<file path="src/rtl/rc4_pkg.sv">
// rtl/rc4_pkg.sv - shared types and helpers for the RC4 key search scheduler
package rc4_pkg;

  typedef enum logic [2:0] {IDLE, DISPATCH, RUN, FOUND, EXHAUSTED} sched_state_t;

  localparam int KEY_WIDTH = 24;

  typedef logic [KEY_WIDTH-1:0] key_t;

  // Index width never collapses to zero, so single-core builds still get a 1-bit index.
  function automatic int idx_width(input int n);
    return (n > 1) ? $clog2(n) : 1;
  endfunction

endpackage

</file>
<file path="src/rtl/idle_core_picker.sv">
// rtl/idle_core_picker.sv - lowest-index priority encoder returning {valid, index}
module idle_core_picker
  import rc4_pkg::*;
#(
  parameter int N  = 4,
  parameter int IW = idx_width(N)
) (
  input  logic [N-1:0]  req,
  output logic          valid,
  output logic [IW-1:0] index
);

  // Walk from the top so the lowest set bit is the last one written.
  always_comb begin
    valid = 1'b0;
    index = '0;
    for (int i = N - 1; i >= 0; i--) begin
      if (req[i]) begin
        valid = 1'b1;
        index = IW'(i);
      end
    end
  end

endmodule

</file>
<file path="src/rtl/key_search_scheduler.sv">
// rtl/key_search_scheduler.sv - hands untried RC4 keys to idle crack cores, latches the first winner
module key_search_scheduler
  import rc4_pkg::*;
#(
  parameter int                   NUM_CORES = 4,
  parameter int                   KEY_WIDTH = rc4_pkg::KEY_WIDTH,
  parameter logic [KEY_WIDTH-1:0] MAX_KEY   = 24'h3FFFFF
) (
  input  logic                              clk,
  input  logic                              reset,
  input  logic                              start,
  output logic [NUM_CORES-1:0]              core_start,
  output logic [NUM_CORES*KEY_WIDTH-1:0]    core_key,
  input  logic [NUM_CORES-1:0]              core_done,
  input  logic [NUM_CORES-1:0]              core_success,
  output logic                              stop,
  output logic                              busy,
  output logic                              found,
  output logic                              exhausted,
  output logic [KEY_WIDTH-1:0]              found_key,
  output logic [idx_width(NUM_CORES)-1:0]   found_core
);

  localparam int IW = idx_width(NUM_CORES);

  sched_state_t           state, state_n;
  logic [KEY_WIDTH:0]     next_key, next_key_n, max_ext;
  logic [NUM_CORES-1:0]   core_busy, busy_n, busy_eff, done_valid, succ_req, core_start_n;
  logic [KEY_WIDTH-1:0]   key_q [NUM_CORES];
  logic [KEY_WIDTH-1:0]   key_n [NUM_CORES];
  logic                   stop_n, found_n, exh_n, active, keys_left;
  logic [KEY_WIDTH-1:0]   found_key_n;
  logic [IW-1:0]          found_core_n, idle_idx, succ_idx;
  logic                   idle_valid, succ_valid;

  assign max_ext    = {1'b0, MAX_KEY};
  assign active     = (state == DISPATCH) || (state == RUN);
  assign busy       = active;
  assign keys_left  = (next_key <= max_ext);
  // A done from a core we never started is a protocol error and is dropped here.
  assign done_valid = core_done & core_busy;
  assign succ_req   = done_valid & core_success;
  assign busy_eff   = core_busy & ~done_valid;

  idle_core_picker #(.N(NUM_CORES), .IW(IW)) u_idle_pick (
    .req   (~busy_eff),
    .valid (idle_valid),
    .index (idle_idx)
  );

  idle_core_picker #(.N(NUM_CORES), .IW(IW)) u_succ_pick (
    .req   (succ_req),
    .valid (succ_valid),
    .index (succ_idx)
  );

  for (genvar g = 0; g < NUM_CORES; g++) begin : g_key_out
    assign core_key[g*KEY_WIDTH +: KEY_WIDTH] = key_q[g];
  end

  always_comb begin
    state_n      = state;
    next_key_n   = next_key;
    busy_n       = core_busy;
    core_start_n = '0;
    key_n        = key_q;
    stop_n       = stop;
    found_n      = found;
    exh_n        = exhausted;
    found_key_n  = found_key;
    found_core_n = found_core;

    if (start) begin
      // A restart from a live or finished search spends one cycle with stop high to flush the cores.
      state_n    = DISPATCH;
      next_key_n = '0;
      busy_n     = '0;
      stop_n     = (state != IDLE);
      found_n    = 1'b0;
      exh_n      = 1'b0;
    end else if (active) begin
      stop_n = 1'b0;
      busy_n = busy_eff;
      if (succ_valid) begin
        state_n      = FOUND;
        stop_n       = 1'b1;
        found_n      = 1'b1;
        found_key_n  = key_q[succ_idx];
        found_core_n = succ_idx;
      end else begin
        if ((state == DISPATCH) && idle_valid && keys_left) begin
          key_n[idle_idx]        = next_key[KEY_WIDTH-1:0];
          core_start_n[idle_idx] = 1'b1;
          busy_n[idle_idx]       = 1'b1;
          next_key_n             = next_key + 1'b1;
        end
        if ((next_key_n > max_ext) && (busy_n == '0)) begin
          state_n = EXHAUSTED;
          exh_n   = 1'b1;
        end else if ((|(~busy_n)) && (next_key_n <= max_ext)) begin
          state_n = DISPATCH;
        end else begin
          state_n = RUN;
        end
      end
    end
  end

  always_ff @(posedge clk) begin
    if (reset) begin
      state      <= IDLE;
      next_key   <= '0;
      core_busy  <= '0;
      core_start <= '0;
      stop       <= 1'b0;
      found      <= 1'b0;
      exhausted  <= 1'b0;
      found_key  <= '0;
      found_core <= '0;
      for (int i = 0; i < NUM_CORES; i++) key_q[i] <= '0;
    end else begin
      state      <= state_n;
      next_key   <= next_key_n;
      core_busy  <= busy_n;
      core_start <= core_start_n;
      stop       <= stop_n;
      found      <= found_n;
      exhausted  <= exh_n;
      found_key  <= found_key_n;
      found_core <= found_core_n;
      for (int i = 0; i < NUM_CORES; i++) key_q[i] <= key_n[i];
    end
  end

endmodule
</file>
<file path="config.mk">
export PLATFORM = ihp-sg13g2
export DESIGN_NAME = key_search_scheduler
export DESIGN_NICKNAME = d
export VERILOG_FILES = /design/src/rtl/rc4_pkg.sv /design/src/rtl/idle_core_picker.sv /design/src/rtl/key_search_scheduler.sv
export SDC_FILE = /design/constraint.sdc
export NUM_CORES = 1
export LEC_CHECK = 0
export ABC_AREA = 1
export BUFFER_PORTS_ARGS = -buffer_cell sg13g2_buf_2
export CORE_AREA = 25 25 204 207
export CTS_CLUSTER_SIZE = 4
export DETAILED_ROUTE_END_ITERATION = 8
export DIE_AREA = 0 0 229 232
export MAX_ROUTING_LAYER = Metal4
export PLACE_DENSITY = 0.69
export SLEW_MARGIN = 20
export SYNTH_ARGS = -nofsm -noshare
export SYNTH_HDL_FRONTEND = slang
export SYNTH_SLANG_ARGS = --single-unit
</file>
<file path="constraint.sdc">
create_clock -name clk -period 4.3 [get_ports clk]
set_input_delay 0.86 -clock clk [delete_from_list [all_inputs] [get_ports clk]]
set_output_delay 0.86 -clock clk [all_outputs]
set_load 0.005 [all_outputs]
</file>
Word-level counts from Yosys, hierarchy flattened --
Cells that the tools add are included.
Storage, ports and cells: output and inout port bits 130, input port bits 11, register bits after elaboration 161
Cells by class: magnitude comparators 8, muxes and demuxes 41, equality and inequality tests 2, add/sub/neg operators 1, bitwise operators 13, reductions and logical operators 18
Operator list (number):
- $mux 25 | 4
- $bwmux 96 | 1
- $mux 24 | 3
- $le 25x22->1 const B | 2
- $bmux 24 s2 | 1
- $demux 24 s2 | 1
- $add 25x1->25 const B | 1
- $gt 25x22->1 const B | 1
- $mux 4 | 5
- $mux 2 | 9
- $mux 1 | 14
- $and 4x4->4 | 3
- $not 4->4 | 3
- $ge 3x3->1 const B | 2
- $logic_and 1x1->1 | 6
- $mux 3 | 2
- $not 2->3 | 2
- $reduce_and 3->1 | 2
- $reduce_or 5->1 | 1
- $logic_not 4->1 | 1
- $not 1->1 | 4
- $or 4x4->4 | 1
- $reduce_and 2->1 | 2
- $reduce_and 4->1 | 1
- other kinds (11) | 11

Longest topological paths before layout --
Gate-level depths: netlist of run 1.
depth in word-level cells 25, depth in mapped cells 13, depth with buffers taken out 13

Cells and area by module --
Synthesis of run 1 repeated with hierarchy kept, for this count alone.
Second synthesis, totals: cell total of the unflattened synthesis 837, area, all modules 13235.2 um^2
Modules (own cells, without submodules):
- key_search_scheduler | cells an instance 823, seq. area each 7544.3 um^2, instances 1, area each 13115.4 um^2
- idle_core_picker | cells an instance 7, seq. area each 0.0 um^2, instances 2, area each 59.9 um^2

Worst setup path before layout of run 1 --
Ideal clock, no wire load.
path type input port to flip-flop, from in core_done[2], to reg next_key[15], data required time 4.182 ns, arrival 1.876 ns, buffers on the path 0, path slack 2.306 ns, stages on the path 12, path through nand3_1 > nand2_2 > nor2_2 > nand2_2 > nor2_2 > nand2b_2 > nor2_2 > nand3_1 > nor2_2 > nand2_2 > nand2_2 > nor2_2
Between the ends: word-level cells in the longest chain between the ends 13, elaborated cells on any way between the ends 19
Ends and longest elaborated chain:
- from (decl) | RTL line key_search_scheduler.sv:14 | input logic [NUM_CORES-1:0] core_done,
- $and 4x4->4 * | RTL line key_search_scheduler.sv:41 | assign done_valid = core_done & core_busy;
- $not 4->4 | RTL line key_search_scheduler.sv:43 | assign busy_eff = core_busy & ~done_valid;
- $and 4x4->4 | RTL line key_search_scheduler.sv:43
- $not 4->4 | RTL line key_search_scheduler.sv:46 | .req (~busy_eff),
- $mux 1 (3 in series) | RTL line idle_core_picker.sv:18 | if (req[i]) begin
- $logic_and 1x1->1 (2 in series) | RTL line key_search_scheduler.sv:91 | if ((state == DISPATCH) && idle_valid && keys_left) begin
- $mux 25 | RTL line key_search_scheduler.sv:91
- $mux 25 | RTL line key_search_scheduler.sv:84 | if (succ_valid) begin
- $mux 25 | RTL line key_search_scheduler.sv:81 | end else if (active) begin
- $mux 25 | RTL line key_search_scheduler.sv:73 | if (start) begin
- to (signal assigned) | RTL line key_search_scheduler.sv:123 | next_key <= next_key_n;
- to (decl) | RTL line key_search_scheduler.sv:27 | logic [KEY_WIDTH:0] next_key, next_key_n, max_ext;
Mark *: on every way between the ends. The rest lies on a longest branch, timed or not. The select of a mux whose other input is x is not followed. A chain may end at the register's enable or synchronous reset.

Worst setup path after layout of run 1 --
from in core_done[2], to reg found_key[11]
Between the ends: word-level cells in the longest chain between the ends 9, elaborated cells on any way between the ends 13
Ends and longest elaborated chain:
- $and 4x4->4 * | RTL line key_search_scheduler.sv:41
- $and 4x4->4 * | RTL line key_search_scheduler.sv:42 | assign succ_req = done_valid & core_success;
- $mux 2 (3 in series) | RTL line idle_core_picker.sv:18
- $not 2->3 (implied by the code) | RTL line key_search_scheduler.sv:88 | found_key_n = key_q[succ_idx];
- $bmux 24 s2 | RTL line key_search_scheduler.sv:88
- $mux 24 (implied by the code) (2 in series) | RTL line key_search_scheduler.sv:88
- to (signal assigned) | RTL line key_search_scheduler.sv:129 | found_key <= found_key_n;
- to (decl) | RTL line key_search_scheduler.sv:20 | output logic [KEY_WIDTH-1:0] found_key,
Marked as above.

==> flow_summary.toml, run 1 <==
[yosys]
synth_comb_area_leader = "compound AO/OA/AOI/OAI gates"
syn_area_um2 = 13210
synth_cell_types = 26
yosys_warnings = 1
synthTopCellsByArea = "dfrbpq_1, a21oi_1, o21ai_1, inv_1, nand2_1"
synth_area_per_cell_um2 = 15.80
yosysTopAreaCell = "dfrbpq_1"
seq_area_frac_synth_pct = 57.11
netlist_instances = 836
synthXorXnorAreaFrac_pct = 0
synth_compound_area_share_pct = 22.83
synthFlopType = "dfrbpq_1"
synthMuxAreaShare_pct = 0
synth_common_cells = "a21oi_1, dfrbpq_1, o21ai_1, inv_1, nand2_1"
yosysTopAreaCellShare_pct = 57.11
synth_simple_gate_area_share_pct = 12.24
ys_seq_elements = 154

[layout]
n_antenna_cell = 0
nets = 1201
synthToLayoutAreaGrowth_pct = 30.01
drive_above_1_share_pct = 17.09
finalCoreUtilization_pct = 54.14

[clock_network]
numCtsBuffers = 49
cts_setup_buffers = 0
cts_hold_buf = 0
clock_latency_ns = 0.37
cts-root-buf = "buf_8"
cts_htree_levels = 5
cts_tree = "built"
clkTransAtPathRegs_ns = 0.03
cts_buffer_depth = 3
postCtsResizedCells = 0
cts_sinks = 154

[grt]
grt_usage_pct = 10.40
antenna_found_initial = 0
grt_max_degree = 17
grt_overflow_total = 0
grt_pass1_wl_mm = 45.87
grt_pass1_vias = 6552

[worst_setup_path]
crit_type = "primary input to register"
crit_path_top_delay_cell = "buf_1"
cp_cell_sequence = "buf_2 -> nand3_1 -> inv_1 -> o21ai_1 -> nand2_1 -> buf_1 -> buf_1 -> buf_1 -> buf_1 -> buf_1 -> buf_1 -> nand2_1 -> o21ai_1 -> a22oi_1 -> a21oi_1"
end_kind = "register"
critical_path_depth = 15
slowest_delay_ns = 0.19
arrival_ns = 2.64
cp_max_fo = 8
cp-start-kind = "primary input"
cp_common_cell = "buf_1"
required_ns = 4.55
reg2reg_depth = 13
r2r-start = "state[1]"
critPathTopFamily = "buffers and inverters"
cp-startpoint = "core_done[2]"
path_buf_inv = 8

[timing]
fin_setup_tns_ns = 0
finalWorstSetupSlack_ns = 1.914
timing.final.crit_share_pct = 55.49
worstMarginPinSlew_ns = 0.4103
slew_headroom_pct = 83.64
fmax_mhz = 419.1
rsz0062_at_grt = "false"
period_minus_slack_ns = 2.386
skew_ns = 0.009298
finalHoldViolations = 0
drv_fanout = 1
final-setup-viol-count = 0
final_max_slew_viol_count = 0

[route]
drc_errors = 0
wl_per_cell_um = 25.37
wl_mm = 30.29
vias = 6510
first_iter_violations = 338
detail-route-antenna-nets = 0
dr.pass1.iters = 5
viasPerCell = 5.452

[pwr]
pwr_density_cell_nw_per_um2 = 215.2
worst_ir_drop_vdd_v = 0.008951
p_leak_uw = 0.9928

[floorplanning]
die_y_um = 232
ios = 141
taps = 0
rows = 47
dieArea_um2 = 53130
start_util_pct = 41.64
dieWidth_um = 229
core_um2 = 31720

[run_status]
run_status = "finished with violations"
violations = "fanout limit"

[placed_design]
post-dp-hpwl_mm = 23.96
place_ws_ns = 1.534
place.gp.congestion = 0.6549
port_buffers = 135

[min_path]
hold_path.class = "register to register"
min_path_cells = 1
hp-start = "core_key[94]"

[job]
cap_viol_max_count = 0
[worst reg2reg max path: stages (launching register included)]
cell,delay (ns)
dfrbpq_1,0.19
nor2_2,0.08
nand2_2,0.07
nor2_2,0.08
inv_1,0.09
a21oi_1,0.17
nand2_1,0.11
nor2b_1,0.30
buf_1,0.23
buf_1,0.17
buf_1,0.15
buf_1,0.16
o21ai_1,0.08
a21oi_1,0.07
[state kept, by name (all words and copies together), names as in the netlist]
| signal | count |
|---|---|
| core_busy | 4 |
| found_key | 23 |
| found | 1 |
| core_key | 92 |
| found_core | 2 |
| core_start | 4 |
| exhausted | 1 |
| stop | 1 |
| state | 3 |
| next_key | 23 |
[cell families after synthesis]
kind of cell / count (synthesis)
flip-flops: 154
AND/OR/NAND/NOR: 191
buffers and inverters: 163
other: 2
AO/OA/AOI/OAI: 326
[metrics by stage]
| stage | cell area [um2] | hold WS, ns | total power (uW) | std cells |
|---|---|---|---|---|
| floorplan | 14350 | 0.2760 | 2065 | 993 |
| global placement | 15640 | 0.2887 | 2106 | 1139 |
| detailed placement | 15640 | 0.2879 | 2108 | 1139 |
| CTS | 17180 | 0.2965 | 3711 | 1194 |
| global route | 17180 | 0.3088 | 3797 | 1194 |
| finish | 17180 | 0.2946 | 3696 | 1194 |
[cells in the final DEF, fill, tap and decap left out, types with 24 or more instances in the layout]
cell	Yosys	layout
inv_1	100	106
o21ai_1	145	145
nor2_1	43	43
buf_2	5	135
tiehi	1	154
a21oi_1	154	154
buf_1	57	74
dfrbpq_1	154	154
a22oi_1	24	24
nand2b_1	25	25
buf_8	0	33
nand2_1	58	58
[layer usage]
layer   wire length (um)  global-route usage, %
Metal5                 0                      -
Metal4               954                 0.1629
Metal3             13330                  11.96
Metal2             16010                  18.70
[path summary, 6_finish.rpt]
| path | end | slack, ns |
|---|---|---|
| worst max register to register | core_key[10] | 2.23 |
| worst min register to register | core_key[94] | 0.29 |
| worst min-delay path | core_key[94] | 0.29 |
| worst max-delay path | found_key[11] | 1.91 |
[report_power, final]
part           internal (uW)  total, uW  switching (uW)
registers               1970       1980            11.7
logic                   37.7        113            75.2
clock network           1110       1600             495
[area by class of cell]
cell class	count	area, um2
Fill cell	1838	14550
Sequential cell	154	7544
Multi-Input combinational cell	517	4634
Timing Repair Buffer	209	1762
Clock buffer	49	1504
Tie cell	159	1154
Inverter	100	544.3
Clock inverter	6	32.66
(Power assumes the default switching activity.)
==> run 2, diff against run 1 <==
--- a/config.mk
+++ b/config.mk
@@ -12,7 +12,7 @@
 export DETAILED_ROUTE_END_ITERATION = 8
 export DIE_AREA = 0 0 229 232
 export MAX_ROUTING_LAYER = Metal4
-export PLACE_DENSITY = 0.69
+export PLACE_DENSITY = 0.71
 export SLEW_MARGIN = 20
 export SYNTH_ARGS = -nofsm -noshare
 export SYNTH_HDL_FRONTEND = slang
==> constraint.sdc (replaced) <==
create_clock -name clk -period 2.1 [get_ports clk]
set_input_delay 0.42 -clock clk [delete_from_list [all_inputs] [get_ports clk]]
set_output_delay 0.42 -clock clk [all_outputs]
set_load 0.005 [all_outputs]
==> flow_summary.toml, run 2 (synthesis results as in run 1) <==
[placed_design]
dp.cells = 1163
place.gp.congestion = 0.6631
post-dp-hpwl_mm = 24.67
port_buffers = 135

[route]
drc_errors = 0
dr.pass1.iters = 4
detail-route-antenna-nets = 0
first_iter_violations = 232
wl_per_cell_um = 25.57
viasPerCell = 5.525
vias = 6730
wl_mm = 31.15

[worst_setup_path]
arrival_ns = 1.91
cp-start-kind = "register"
cp_max_fo = 8
crit_type = "register to register"
reg2reg_depth = 12
crit_path_top_delay_cell = "nand3_1"
critical_path_depth = 12
critPathTopFamily = "simple AND/OR/NAND/NOR gates"
path_buf_inv = 0
cp_common_cell = "nor2_2"
slowest_delay_ns = 0.21
end_kind = "register"
required_ns = 2.36
cp_cell_sequence = "nand3_1 -> nand2_2 -> nor2_2 -> nand2_2 -> nor2_2 -> nand2b_2 -> nor2_2 -> nand3_1 -> nor2_2 -> nand2_2 -> nand2_2 -> nor2_2"

[floorplanning]
dieWidth_um = 229
die_y_um = 232
start_util_pct = 41.64
taps = 0
rows = 47
ios = 141
dieArea_um2 = 53130
core_um2 = 31720

[run_status]
violations = "fanout limit"
run_status = "finished with violations"

[min_path]
min_path_cells = 2
hold_path.class = "primary input to register"

[layout]
layout_common_cells = "a21oi_1, dfrbpq_1, tiehi, buf_2, o21ai_1"
drive_above_1_share_pct = 18.47
nets = 1225
synthToLayoutAreaGrowth_pct = 32.43
finalNonFillerCells = 1218
largest_reg_flops = 92
n_antenna_cell = 0

[timing]
worstMarginPinSlew_ns = 0.3490
finalHoldViolations = 0
skew_ns = 0.01156
fin_setup_tns_ns = 0
slew_headroom_pct = 86.08
period_minus_slack_ns = 1.650
drv_fanout = 1
timing.final.crit_share_pct = 78.55
final_max_slew_viol_count = 0
final-setup-viol-count = 0
fmax_mhz = 606.2
rsz0062_at_grt = "false"

[clock_network]
cts-root-buf = "buf_8"
cts_sinks = 154
cts_htree_levels = 5
cts_buffer_depth = 3
cts_hold_buf = 0
cts_setup_buffers = 0
clkTransAtPathRegs_ns = 0.03
postCtsResizedCells = 0
cts_tree = "built"
clock_latency_ns = 0.37
numCtsBuffers = 49

[grt]
grt_max_degree = 17
grt_overflow_total = 0
grt_usage_pct = 10.82
grt_pass1_vias = 6833
antenna_found_initial = 0
grt_pass1_wl_mm = 47.94

[pwr]
p_leak_uw = 0.9868
clock_power_share_pct = 43.3
p_seq_share_pct = 53.5
power.net_switching_uw = 1192
worst_ir_drop_vdd_v = 0.006734
combPwrFrac_pct = 3.2
pwr_density_cell_nw_per_um2 = 433.1
switching_share_pct = 15.73
p_int_uw = 6383

[job]
cap_viol_max_count = 0
run 2: cell count changes in the layout (fill, tap and decap cells not counted), sizes merged:
cell | previous run | this run
buf | 258 | 282
run 2: routing by layer:
metal / wire length (um) / up-vias / track usage, %
Metal5: 0 / - / -
Metal4: 561 / 0 / 0
Metal3: 13910 / 115 / 12.54
Metal2: 16680 / 3075 / 19.49
Metal1: - / 3540 / -
run 2: final timing paths:
| path | startpoint | endpoint | slack (ns) |
|---|---|---|---|
| worst min-delay path | reset | stop | 0.24 |
| worst max-delay path | core_busy[2] | next_key[15] | 0.45 |
| worst min register to register | core_key[70] | core_key[70] | 0.29 |
| worst max register to register | core_busy[2] | next_key[15] | 0.45 |
run 2: power by group through the flow:
stage          Clock (uW)  Sequential (uW)  Combinational (uW)
2_1_floorplan           0             4080                 146
3_3_place_gp            0             4090                 233
3_5_place_dp            0             4090                 237
4_1_cts              3310             4050                 239
5_1_grt              3450             4060                 274
6_report             3280             4050                 242
run 2: per-stage QoR:
stage               worst slack [ns]  area [um2]  hold WS (ns)  total power [uW]  util [%]
floorplan                     0.5463       14350        0.2760              4228         -
global placement              0.2154       15960        0.2862              4319     50.30
detailed placement            0.1460       15960        0.2846              4324     50.30
CTS                           0.4378       17490        0.2334              7604     55.15
global route                  0.2719       17490        0.2398              7782     55.15
finish                        0.4504       17490        0.2367              7576     55.15
run 2: final cells by class:
cell class                      instances  area, um2
Clock buffer                           49       1504
Clock inverter                          6      32.66
Fill cell                            1784      14230
Inverter                              100      544.3
Multi-Input combinational cell        517       4634
Sequential cell                       154       7544
Tie cell                              159       1154
Timing Repair Buffer                  233       2081
==> run 3, diff against run 2 <==
--- a/config.mk
+++ b/config.mk
@@ -12,7 +12,7 @@
 export DETAILED_ROUTE_END_ITERATION = 8
 export DIE_AREA = 0 0 229 232
 export MAX_ROUTING_LAYER = Metal4
-export PLACE_DENSITY = 0.71
+export PLACE_DENSITY = 0.69
 export SLEW_MARGIN = 20
 export SYNTH_ARGS = -nofsm -noshare
 export SYNTH_HDL_FRONTEND = slang
==> constraint.sdc (replaced) <==
create_clock -name clk -period 1.7 [get_ports clk]
set_input_delay 0.34 -clock clk [delete_from_list [all_inputs] [get_ports clk]]
set_output_delay 0.34 -clock clk [all_outputs]
set_load 0.005 [all_outputs]
==> flow_summary.toml, run 3 (synthesis results as in run 1) <==
[pwr]
worst_ir_drop_vdd_v = 0.005229
pwr_density_cell_nw_per_um2 = 528.4
p_seq_share_pct = 53.3
switching_share_pct = 15.98
p_leak_uw = 0.9742
power.net_switching_uw = 1501
clock_power_share_pct = 43.4
combPwrFrac_pct = 3.2
p_int_uw = 7891

[layout]
nets = 1238
drive_above_1_share_pct = 19.66
final.fill_count = 1770
largest_reg_flops = 92
layout_common_cells = "a21oi_1, dfrbpq_1, tiehi, buf_2, o21ai_1"
seqCellArea_um2 = 7544
synthToLayoutAreaGrowth_pct = 34.56
multi_input_area_um2 = 4638
finalCoreUtilization_pct = 56.03
n_antenna_cell = 0

[clock_network]
cts_tree = "built"
clkTransAtPathRegs_ns = 0.03
numCtsBuffers = 49
cts_sinks = 154
cts_buffer_depth = 3
cts_htree_levels = 5
cts-root-buf = "buf_8"
cts_setup_buffers = 0
clock_latency_ns = 0.37

[timing]
final_max_slew_viol_count = 0
rsz0062_at_grt = "false"
fin_setup_tns_ns = 0
period_minus_slack_ns = 1.509
finalHoldViolations = 0
fmax_mhz = 662.8
timing.final.crit_share_pct = 88.75
worstMarginPinSlew_ns = 0.2968
drv_fanout = 1
final-setup-viol-count = 0
skew_ns = 0.005182
slew_headroom_pct = 88.16

[worst_setup_path]
end_kind = "register"
cp_max_fo = 8
required_ns = 1.93
cp-startpoint = "state[1]"
crit_type = "register to register"
cp-start-kind = "register"
r2r-start = "state[1]"
arrival_ns = 1.74

[floorplanning]
core_um2 = 31720
start_util_pct = 41.64
ios = 141
rows = 47
taps = 0
die_y_um = 232
dieArea_um2 = 53130
dieWidth_um = 229

[grt]
grt_usage_pct = 11.02
antenna_found_initial = 0
grt_pass1_wl_mm = 48.31
grt_max_degree = 17
grt_overflow_total = 0
grt_pass1_vias = 6801

[route]
drc_errors = 0
viasPerCell = 5.427
detail-route-antenna-nets = 0
dr.pass1.iters = 4
wl_mm = 31.71
wl_metal4_um = 867
metal2Wirelength_mm = 16.77
route.metal3.wl_mm = 14.08
first_iter_violations = 206
vias = 6681
wl_per_cell_um = 25.76

[placed_design]
place.gp.congestion = 0.6594
post-dp-hpwl_mm = 25.07
port_buffers = 135

[run_status]
violations = "fanout limit"
run_status = "finished with violations"

[job]
cap_viol_max_count = 0

[min_path]
hp-start = "reset"
hold_path.class = "primary input to register"
-- run 3: cell count changes in the layout (fill, tap and decap cells not counted), sizes merged --
cell  previous run  this run
buf            282       295
-- run 3: through the flow --
step / cells / power [uW] / worst slack (ns) / cell area [um2] / hold WS, ns
global placement: 1176 / 5343 / 0.09949 / 16240 / 0.2886
CTS: 1231 / 9413 / 0.1644 / 17770 / 0.1428
floorplan: 993 / 5222 / 0.2263 / 14350 / 0.2760
detailed placement: 1176 / 5348 / 0.05208 / 16240 / 0.2901
finish: 1231 / 9393 / 0.1913 / 17780 / 0.1570
global route: 1231 / 9647 / 0.01092 / 17780 / 0.1434
-- run 3: layer usage --
layer / vias up / global-route usage (%) / part of all wire [%]
Metal5: - / - / 0
Metal2: 3003 / 19.60 / 53
Metal4: 0 / 0.1955 / 2.7
Metal3: 102 / 12.81 / 44
Metal1: 3576 / - / -
-- run 3: power groups by stage --
stage	clock, uW	combinational (uW)	sequential (uW)
after floorplan	0	180	5040
after global placement	0	294	5050
after detailed placement	0	299	5050
after CTS	4100	301	5010
after global routing	4290	348	5010
final	4080	304	5010
-- run 3: what timing repair did --
item / CTS / global route
hold buffers: 0 / 0
resized for setup: 0 / 1
setup endpoints to repair: 0 / 1
-- run 3: final timing paths --
check,end,slack [ns],cells after the start
max,core_key[8],0.19,11
min,stop,0.16,2
max reg2reg,core_key[8],0.19,11
min reg2reg,core_key[70],0.29,2
-- run 3: cell type report --
cell class,instances,area share [%]
tie,159,6.492
timing repair buffer,246,13.27
clock buffer,49,8.462
multi-input combinational,517,26.09
clock inverter,6,0.1837
inverter,100,3.062
sequential,154,42.44
-- run 3: critical path, stage by stage, from the launching register on --
cell and delay, ns:
dfrbpq_1 0.19, nor2_2 0.07, nand2_2 0.07, nor2_2 0.08, inv_1 0.10, a21oi_1 0.17, nand2_1 0.10, nor2b_1 0.13
buf_4 0.18, buf_1 0.12, o21ai_1 0.07, a21oi_1 0.09
